File: config.mk
export PLATFORM = ihp-sg13g2
export DESIGN_NAME = sasa_cam_array
export DESIGN_NICKNAME = d
export VERILOG_FILES = /design/src/rtl/sasa_cam_array.sv
export SDC_FILE = /design/constraint.sdc
export NUM_CORES = 1
export LEC_CHECK = 0
export ABC_AREA = 1
export BUFFER_PORTS_ARGS = -buffer_cell sg13g2_buf_2
export CORE_MARGIN = 35
export CORE_UTILIZATION = 32
export DETAILED_ROUTE_END_ITERATION = 12
export SLEW_MARGIN = 25
export SYNTH_ARGS = -nofsm -noshare
export SYNTH_HDL_FRONTEND = slang
export SYNTH_SLANG_ARGS = --single-unit
File: constraint.sdc
create_clock -name clk -period 1.6 [get_ports clk]
set_clock_uncertainty 0.2 [all_clocks]
set_input_delay 0.32 -clock clk [delete_from_list [all_inputs] [get_ports clk]]
set_output_delay 0.32 -clock clk [all_outputs]
set_load 0.005 [all_outputs]
File: src/rtl/sasa_cam_array.sv
// sasa_cam_array: QK score CAM facing the SASA controller, with a registered search and a chunked subtract.
// Optional macro SASA_CAM_SAT_EN makes the subtract saturate at zero; without it the subtract wraps.
module sasa_cam_array #(
  parameter int CAM_LEN   = 16,
  parameter int DATA_W    = 8,
  parameter int IDX_W     = 4,
  parameter int SUB_LANES = 4
) (
  input  logic               clk,
  input  logic               reset,
  input  logic               wr_en,
  input  logic [IDX_W-1:0]   wr_addr,
  input  logic [DATA_W-1:0]  wr_data,
  input  logic               clear,
  input  logic               search_en,
  input  logic [DATA_W-1:0]  data4CAM,
  output logic [CAM_LEN-1:0] MatchVector,
  output logic               match_valid,
  input  logic               sub_en,
  input  logic [CAM_LEN-1:0] SUB_MatchVector,
  input  logic [DATA_W-1:0]  sub_val,
  output logic               busy,
  output logic               sub_done
);

  localparam int NUM_CHUNKS = CAM_LEN / SUB_LANES;
  localparam int CHUNK_W    = (NUM_CHUNKS > 1) ? $clog2(NUM_CHUNKS) : 1;
  localparam logic [CHUNK_W-1:0] LAST_CHUNK = CHUNK_W'(NUM_CHUNKS - 1);

  typedef enum logic [1:0] {IDLE, SUB, DONE} state_t;

  state_t              state, state_next;
  logic [CHUNK_W-1:0]  chunk, chunk_next;
  logic [DATA_W-1:0]   entry [CAM_LEN];
  logic [CAM_LEN-1:0]  valid;
  logic [CAM_LEN-1:0]  cap_vec;
  logic [DATA_W-1:0]   cap_val;
  logic [CAM_LEN-1:0]  hit;
  logic                accept;

  // Commands are only honoured while idle; anything arriving mid-subtract is dropped.
  assign accept   = (state == IDLE);
  assign busy     = (state != IDLE);
  assign sub_done = (state == DONE);

  function automatic logic [DATA_W-1:0] sub_one(input logic [DATA_W-1:0] a,
                                                input logic [DATA_W-1:0] b);
`ifdef SASA_CAM_SAT_EN
    return (a >= b) ? a - b : '0;
`else
    return a - b;
`endif
  endfunction

  always_comb begin
    hit = '0;
    for (int i = 0; i < CAM_LEN; i++) begin
      hit[i] = valid[i] && (entry[i] == data4CAM);
    end
  end

  always_ff @(posedge clk) begin
    if (reset) begin
      state <= IDLE;
      chunk <= '0;
    end else begin
      state <= state_next;
      chunk <= chunk_next;
    end
  end

  always_comb begin
    state_next = state;
    chunk_next = chunk;
    case (state)
      IDLE: begin
        if (sub_en) begin
          state_next = SUB;
          chunk_next = '0;
        end
      end
      SUB: begin
        if (chunk == LAST_CHUNK) begin
          state_next = DONE;
          chunk_next = '0;
        end else begin
          chunk_next = chunk + CHUNK_W'(1);
        end
      end
      DONE:    state_next = IDLE;
      default: state_next = IDLE;
    endcase
  end

  always_ff @(posedge clk) begin
    if (reset) begin
      cap_vec <= '0;
      cap_val <= '0;
    end else if (accept && sub_en) begin
      cap_vec <= SUB_MatchVector;
      cap_val <= sub_val;
    end
  end

  // Search samples the pre-write contents; a write in the same cycle as clear survives the clear.
  always_ff @(posedge clk) begin
    if (reset) begin
      valid       <= '0;
      MatchVector <= '0;
      match_valid <= 1'b0;
    end else begin
      match_valid <= accept && search_en;
      if (accept && search_en) MatchVector <= hit;
      if (accept && clear) valid <= '0;
      if (accept && wr_en) valid[wr_addr] <= 1'b1;
    end
  end

  always_ff @(posedge clk) begin
    if (!reset) begin
      if (accept && wr_en) begin
        entry[wr_addr] <= wr_data;
      end else if (state == SUB) begin
        for (int i = 0; i < CAM_LEN; i++) begin
          if ((int'(chunk) == i / SUB_LANES) && cap_vec[i] && valid[i]) begin
            entry[i] <= sub_one(entry[i], cap_val);
          end
        end
      end
    end
  end

endmodule

Word-level counts from Yosys, hierarchy flattened
Memories as Yosys holds them, arrays and structs flattened.
Cells that the tools add are included.
{ "totals": {"in_bits": 50, "ram_bits": 128, "out_inout_bits": 19, "mem_count": 1, "mem_bits_ro": 0, "latchBits": 0, "reg_bits": 61, "word_cells": 257} }
{ "mem_list": {"columns": ["name", "words", "width", "rd", "rd_clocked_by_memory_dff", "write_ports", "line", "source"], "rows": [
  ["entry", 16, 8, 16, 0, 4, "34", "logic [DATA_W-1:0] entry [CAM_LEN];"]
]} }
{ "classes": {"shifts": 0, "n_div": 0, "reduce_logical": 72, "multipliers": 0, "bitwise_logic": 1, "muxes": 133, "order_cmp": 2, "n_eq_ne": 24, "addsub": 17} }
{ "ops": {"columns": ["cell", "n"], "rows": [
  ["8-bit == test", 16],
  ["8-bit subtractor", 16],
  ["8-bit 2-to-1 mux", 13],
  ["8-bit OR reduction", 13],
  ["1-bit 2-to-1 mux", 97],
  ["1-bit logical AND", 53],
  ["4-bit 2-to-1 mux", 13],
  ["16-bit 2-to-1 mux", 3],
  ["16-bit OR", 1],
  ["2-bit == test, second input constant", 4],
  ["2-bit 2-to-1 mux", 4],
  ["2-bit one-hot mux with 2 select lines", 2],
  ["4-bit by 5-bit less-than comparator with 1-bit output, second input constant", 1],
  ["1-bit demux with 4-bit select", 1],
  ["2-bit by 1-bit == test with 1-bit output, second input constant", 2],
  ["4-bit by 1-bit >= comparator with 1-bit output, second input constant", 1],
  ["2-bit logical NOT", 2],
  ["2-bit != test, second input constant", 2],
  ["2-bit AND reduction", 2],
  ["2-bit nonzero test", 2],
  ["2-bit by 1-bit adder with 2-bit output, second input constant", 1]
]} }

Logic depth before layout (Yosys ltp)
Gate-level depths: netlist (run 1).
{ "depth": {"word_depth": 13, "depth_mapped": 16, "mapped_depth_nobuf": 15} }

Least setup slack after synthesis (run 1)
Ideal clock, no wire load.
{ "synth_timing": {"kind": "input to register", "start": "input reset", "end": "memory entry[12][0]", "t_arrival_ps": 1170, "slack_ps": 111, "path_stages": 12, "setup_time_ps": 119, "n_path_buf": 3, "t_required_ps": 1281, "path_cell_list": "buf_4 -> inv_2 -> nand3_1 -> buf_4 -> nor3_2 -> inv_2 -> nor2_1 -> buf_4 -> nor2_2 -> inv_2 -> o21ai_1 -> a21o_1"} }
{ "synth_lines": {"columns": ["item", "line", "source"], "rows": [
  ["start: declaration", "10", "input logic reset,"],
  ["end: declaration", "34", null]
]} }

==> run_results.csv, run 1 <==
group,metric,value,unit
job,cap_violations,0,
cts,cts_tree,"built",
detailed_routing,vias_per_cell,5.974,
layout,area_growth,27.71,%
detailed_routing,drc,0,
pwr,clkPwrFrac,34.4,%
critical_path,r2r_end,"entry[13][7]",
run_status,violations,"fanout limit, setup timing",
detailed_routing,ant_nets,0,
placement,place_inst,2492,
synth,synth_flop_cell,"dfrbpq_1",
layout,antenna_cells,0,
sta,period_share,101.4,%
die,die_x,357.8,um
die,chipHeight,357.8,um
die,n_tap_cell,0,
critical_path,r2r_start,"cap_val[0]",
sta,slew_headroom,87.19,%
synth,ys_ff_latch,189,
pwr,internal-power,13.62,mW
synth,synth_area_leaders,"dfrbpq_1 35%, nand2_1 9.2%, o21ai_1 7.5%",
sta,fin_crit,1622,ps
grt,grt_pass1_vias,14820,
grt,antenna_found_initial,0,
critical_path,worstPathArrival,1600,ps
die,start_util,32.52,%
synth,ys_types,37,
die,io_pins,69,
synth,yosysWarningCount,1,
pwr,powerDensity,544.1,nW/um^2
critical_path,startpoint_type,"flip-flop",
pwr,power.switching,4.798,mW
critical_path,cp.required,1580,ps
sta,whs,37.81,ps
min_path,worstHoldStart,"SUB_MatchVector[0]",
cts,clock_sinks,189,
min_path,hold_path.class,"in2reg",
sta,drv_fanout,1,
layout,final_area,33850,um^2
sta,clock.fmax,0.6165,GHz
run_status,status,"finished with violations",
sta,setup_slack,-22.08,ps
min_path,whs_path_depth,3,
layout,finalNonFillerCells,2630,
layout,nNetsFinal,2679,
sta,rsz0062_at_grt,"true",
layout,finalCoreUtilization,41.53,%
synth,synth_common_cells,"335 x nand2_1, 218 x o21ai_1, 189 x dfrbpq_1, 169 x inv_1, 149 x nor2_1",
die,die_area,128000,um^2
placement,place_area,30480,um^2
critical_path,critPathCaptureType,"flip-flop",
cts,htree_num_levels,5,
placement,io_buffers,68,
layout,drive_above_1_share,19.32,%
grt,grt_pass1_wl,112.2,mm
grt,grt-ovfl-total,0,
pwr,p_leak,3192,nW
synth,yosysSeqAreaShare,34.93,%
synth,synth_top_area_cell,"dfrbpq_1",
placement,gp_congestion,0.5245,
critical_path,reg2reg_slack,-20,ps
detailed_routing,num_vias,15710,
critical_path,path_max_fanout,8,
detailed_routing,drt_iter0_drc,1061,
detailed_routing,wl,78.58,mm
sta,slew_viol_final,0,
synth,synth_area,26510,um^2
cts,cts_made_buffers,49,
synth,synth_top_area_share,34.93,%
pwr,power_frac_seq,42.5,%
synth,syn_inst,1999,
cts,clkLatencyLatePin,300,ps
die,placeableCoreArea,81510,um^2
critical_path,reg2reg_depth,16,
cts,cts_root_buffer,"buf_16",
detailed_routing,wl_per_cell,29.88,um
grt,grt_start_max_net_pins,17,
sta,tightest_slew,321.3,ps
critical_path,criticalPathCategory,"reg2reg",
synth,syn_area_per_cell,13.26,um^2
pwr,sw_frac_of_total,26.05,%
grt,track_usage,7.749,%
pwr,vdd_drop_max,12700,uV
cts,clock_path_buffers,3,
cts,cts.clk_slew.worst_paths,20,ps
detailed_routing,firstDrtPassIters,5,
min_path,hold_path_end,"cap_vec[0]",
sta,setup_viol,2,
synth,yosys.cell_count.top_type,"nand2_1",
die,num_rows,75,
pwr,p_comb_share,23.1,%
sta,hold_violations,0,
placement,dp_hpwl,61.25,mm
## area by class of cell
| cell class | instances | area [um^2] |
|---|---|---|
| clock buffer | 49 | 2223 |
| tie | 189 | 1372 |
| timing repair buffer | 548 | 5434 |
| fill | 5076 | 47660 |
| multi-input combinational | 1438 | 14180 |
| clock inverter | 3 | 16.33 |
| inverter | 214 | 1357 |
| sequential | 189 | 9272 |
## power by group through the flow
stage                     combinational (mW)  clock, mW  sequential (mW)
after floorplan                         3.10          0             7.53
after global placement                  3.80          0             7.83
after detailed placement                3.95          0             7.84
after CTS                               4.01       6.36             7.80
after global routing                    4.63       6.55             7.88
final                                   4.26       6.34             7.82
## how the worst max path moves through the flow
stage / start / endpoint / cells past startpoint
final: cap_val[0] / entry[13][7] / 16
after global routing: cap_val[1] / entry[13][7] / 16
after CTS: cap_val[1] / entry[13][7] / 16
after floorplan: reset / entry[12][0] / 12
after global placement: reset / entry[14][4] / 12
after detailed placement: reset / entry[14][4] / 12
## layer usage
| layer | global-route usage, % | routed length [um] |
|---|---|---|
| Metal5 | 0 | 149 |
| Metal4 | 0.1969 | 5138 |
| Metal3 | 13.80 | 37660 |
| Metal2 | 17.29 | 35630 |
## sequential cells by signal (all words and copies together) (netlist names)
| signal | flops |
|---|---|
| MatchVector | 16 |
| chunk | 2 |
| cap_vec | 16 |
| cap_val | 8 |
| entry | 128 |
| valid | 16 |
| state | 2 |
| match_valid | 1 |
## cell usage in the layout (no fill, tap or decap), types with 7 or more instances in the layout
cell type	Yosys	routed
buf_1	84	335
nand2_1	335	313
o21ai_1	218	218
tiehi	1	189
dfrbpq_1	189	182
inv_1	169	166
xnor2_1	136	136
nor2_1	149	131
buf_2	19	125
nand2_2	90	112
nand3_1	95	95
a22oi_1	95	95
a21oi_1	92	92
buf_16	3	54
buf_8	28	46
xor2_1	41	41
nor2_2	18	36
nand2b_1	34	34
inv_2	32	30
a21oi_2	30	30
buf_4	21	26
nand4_1	21	21
inv_4	12	20
a221oi_1	16	16
nor4_1	17	15
nor3_2	13	13
dlygate4sd3_1	0	11
a21o_1	9	9
nor2b_1	9	9
nor3_1	8	8
dfrbpq_2	0	7
## worst max-delay path, stage by stage, from the launching register on
cell,delay [ps]
dfrbpq_2,210
buf_8,90
buf_8,90
nand2_2,60
a21oi_2,90
a21oi_2,80
nand2_2,50
nand2_2,60
nand2_2,40
nand2_2,60
nand2_2,60
nand3_1,140
nand2_1,70
nand2b_1,70
nand3_1,50
nand2_1,50
nand2_1,30
## through the flow
step | worst slack, ps | setup TNS [ps] | total power, mW
after floorplan | 111.2 | 0 | 10.63
after global placement | -64.98 | -856.7 | 11.62
after detailed placement | -90.46 | -2068 | 11.79
after CTS | 0.07616 | 0 | 18.17
after global routing | -130.7 | -1742 | 19.06
final | -22.08 | -38.28 | 18.42
## logic make-up after synthesis
logic type / synth area share, %
xor+xnor: 9.693
simple gates: 25.71
compound gates: 17.45
flops: 34.93
other cells: 0.02738
buf+inv: 12.19
## timing repair
action	CTS	global route
hold buffers	11	0
resized for setup	9	71
hold endpoints to repair	11	0
pin swaps	5	48
setup buffers	3	73
setup endpoints to repair	22	109
No activity file was read; power rests on OpenSTA's default activity.
==> run 2: changes to the inputs <==
TNS_END_PERCENT = 1   (was unset)
==> run 2 against run 1 <==
Effect of this change: flip-flop and latch count did not move; count of clock-buffer cells in the layout unchanged; cell count down 2.3%; setup slack improved by 3.3 ps; power is 0.67% lower; largest power group unchanged; the flow still finishes with violations (fanout limit, setup timing); die area stayed put; register-to-register slack hardly changed; worst hold slack improved by 0.56 ps; routed wire length fell by 1.3%; global-route usage about the same; utilization decreased by 0.74 points; via count down 1.5%.
==> run_results.csv, run 2 (synthesized netlist as in run 1, its figures left out) <==
group,metric,value,unit
die,chipHeight,357.8,um
detailed_routing,firstDrtPassIters,5,
sta,drv_fanout,1,
layout,largest_reg_flops,128,
sta,slew_viol_final,0,
job,cap_violations,0,
sta,tightest_slew,311.6,ps
sta,fin_crit,1619,ps
critical_path,worstPathArrival,1600,ps
layout,layout_commonest_cell,"nand2_1",
pwr,clkPwrFrac,34.7,%
die,die_area,128000,um^2
critical_path,cp_slowest_stage_delay,200,ps
layout,drive_above_1_share,18.79,%
die,placeableCoreArea,81510,um^2
pwr,vdd_drop_max,13190,uV
layout,layout_common_cells,"324 x nand2_1, 281 x buf_1, 218 x o21ai_1",
layout,nNetsFinal,2619,
sta,setup_viol,1,
detailed_routing,drt_iter0_drc,1107,
critical_path,crit_chain,"buf_16, buf_1, nor2_1, a21oi_2, a21oi_2, nand2_2, nand2_2, nand2_2, nand2_2, nand2_2, nand3_1, nand2_1, nand2b_2, nand3_1, nand2_1, nand2_1",
grt,grt_pass1_wl,112.1,mm
detailed_routing,vias_per_cell,6.024,
cts,clock_sinks,189,
layout,antenna_cells,0,
pwr,power,18.30,mW
die,start_util,32.52,%
grt,track_usage,7.745,%
sta,rsz0062_at_grt,"true",
detailed_routing,ant_nets,0,
layout,final_area,33250,um^2
min_path,whs_path_depth,3,
grt,grt-ovfl-total,0,
pwr,internal-power,13.55,mW
sta,hold_violations,0,
layout,top_register,"entry",
cts,cts_made_buffers,49,
placement,gp_congestion,0.5245,
die,io_pins,69,
sta,period_share,101.2,%
grt,antenna_found_initial,0,
pwr,sw_frac_of_total,25.94,%
cts,cts.clk_slew.worst_paths,20,ps
detailed_routing,wl_per_cell,30.17,um
run_status,status,"finished with violations",
pwr,powerDensity,550.3,nW/um^2
pwr,p_leak,3225,nW
critical_path,cp_common_cell,"nand2_2",
pwr,power_frac_seq,42.8,%
cts,clock_path_buffers,3,
critical_path,critPathCaptureType,"flip-flop",
detailed_routing,drc,0,
sta,slew_headroom,87.57,%
pwr,power.switching,4.745,mW
die,num_rows,75,
critical_path,path_max_fanout,8,
layout,area_growth,25.43,%
placement,io_buffers,68,
sta,clock.fmax,0.6177,GHz
detailed_routing,num_vias,15480,
grt,grt_start_max_net_pins,17,
grt,grt_pass1_vias,14810,
cts,clkLatencyLatePin,300,ps
critical_path,slowest_stage,"dfrbpq_2",
run_status,violations,"fanout limit, setup timing",
die,n_tap_cell,0,
detailed_routing,wl,77.54,mm
sta,setup_slack,-18.81,ps
min_path,hold_path.class,"in2reg",
die,die_x,357.8,um
critical_path,reg2reg_depth,16,
placement,dp_hpwl,61.25,mm
cts,cts_tree,"built",
cts,htree_num_levels,5,
critical_path,startpoint_type,"flip-flop",
cts,cts_root_buffer,"buf_16",
critical_path,criticalPathCategory,"reg2reg",
pwr,p_comb_share,22.6,%
placement,place_area,30480,um^2
critical_path,cp.required,1580,ps
-- run 2: area by class of cell --
type                            instances  area [um^2]
Tie cell                              189         1372
Fill cell                            5097        48260
Sequential cell                       189         9272
Timing Repair Buffer                  488         4933
Inverter                              214         1341
Clock inverter                          3        16.33
Multi-Input combinational cell       1438        14090
Clock buffer                           49         2223
-- run 2: timing repair --
item,in CTS,in global routing
gates cloned,0,0
hold buffers,11,0
resized for setup,9,41
setup buffers,2,13
pin swaps,5,19
hold endpoints to repair,11,0
setup endpoints to repair,22,109
-- run 2: per-stage QoR --
| stage | setup TNS [ps] | worst slack (ps) | utilization (%) | hold slack, ps | cells |
|---|---|---|---|---|---|
| after floorplan | 0 | 111.2 | - | 66.25 | 2187 |
| after CTS | -20.71 | -20.71 | 40.43 | 0.9711 | 2557 |
| after global placement | -856.7 | -64.98 | 37.40 | 83.87 | 2492 |
| after global routing | -2149 | -112.6 | 40.79 | 3.284 | 2570 |
| final | -18.81 | -18.81 | 40.79 | 38.37 | 2570 |
| after detailed placement | -2068 | -90.46 | 37.40 | 91.13 | 2492 |
-- run 2: worst paths after layout --
path                                         start          end  slack (ps)
worst max-delay path                    cap_val[1]  entry[7][7]         -20
worst min-delay path            SUB_MatchVector[0]   cap_vec[0]          40
worst max register to register          cap_val[1]  entry[7][7]         -20
worst min register to register          cap_vec[1]   cap_vec[1]          90
-- run 2: layer usage --
layer / wire, um / track usage [%] / part of all wire (%)
Metal2: 35250 / 17.28 / 45
Metal3: 37390 / 13.80 / 48
Metal4: 4713 / 0.1969 / 6.1
Metal5: 193 / 0 / 0.25
-- run 2: critical path: cells and delay by family, from the launching register on --
family | cells | cell delay [ps]
AND/OR/NAND/NOR | 12 | 750
flip-flops | 1 | 200
buffers and inverters | 2 | 190
AO/OA/AOI/OAI | 2 | 170
-- run 2: power by group through the flow --
| stage | logic, mW | clock network, mW | registers (mW) |
|---|---|---|---|
| after floorplan | 3.10 | 0 | 7.53 |
| after global placement | 3.80 | 0 | 7.83 |
| after detailed placement | 3.95 | 0 | 7.84 |
| after CTS | 4.01 | 6.36 | 7.80 |
| after global routing | 4.51 | 6.55 | 7.88 |
| final | 4.13 | 6.34 | 7.82 |
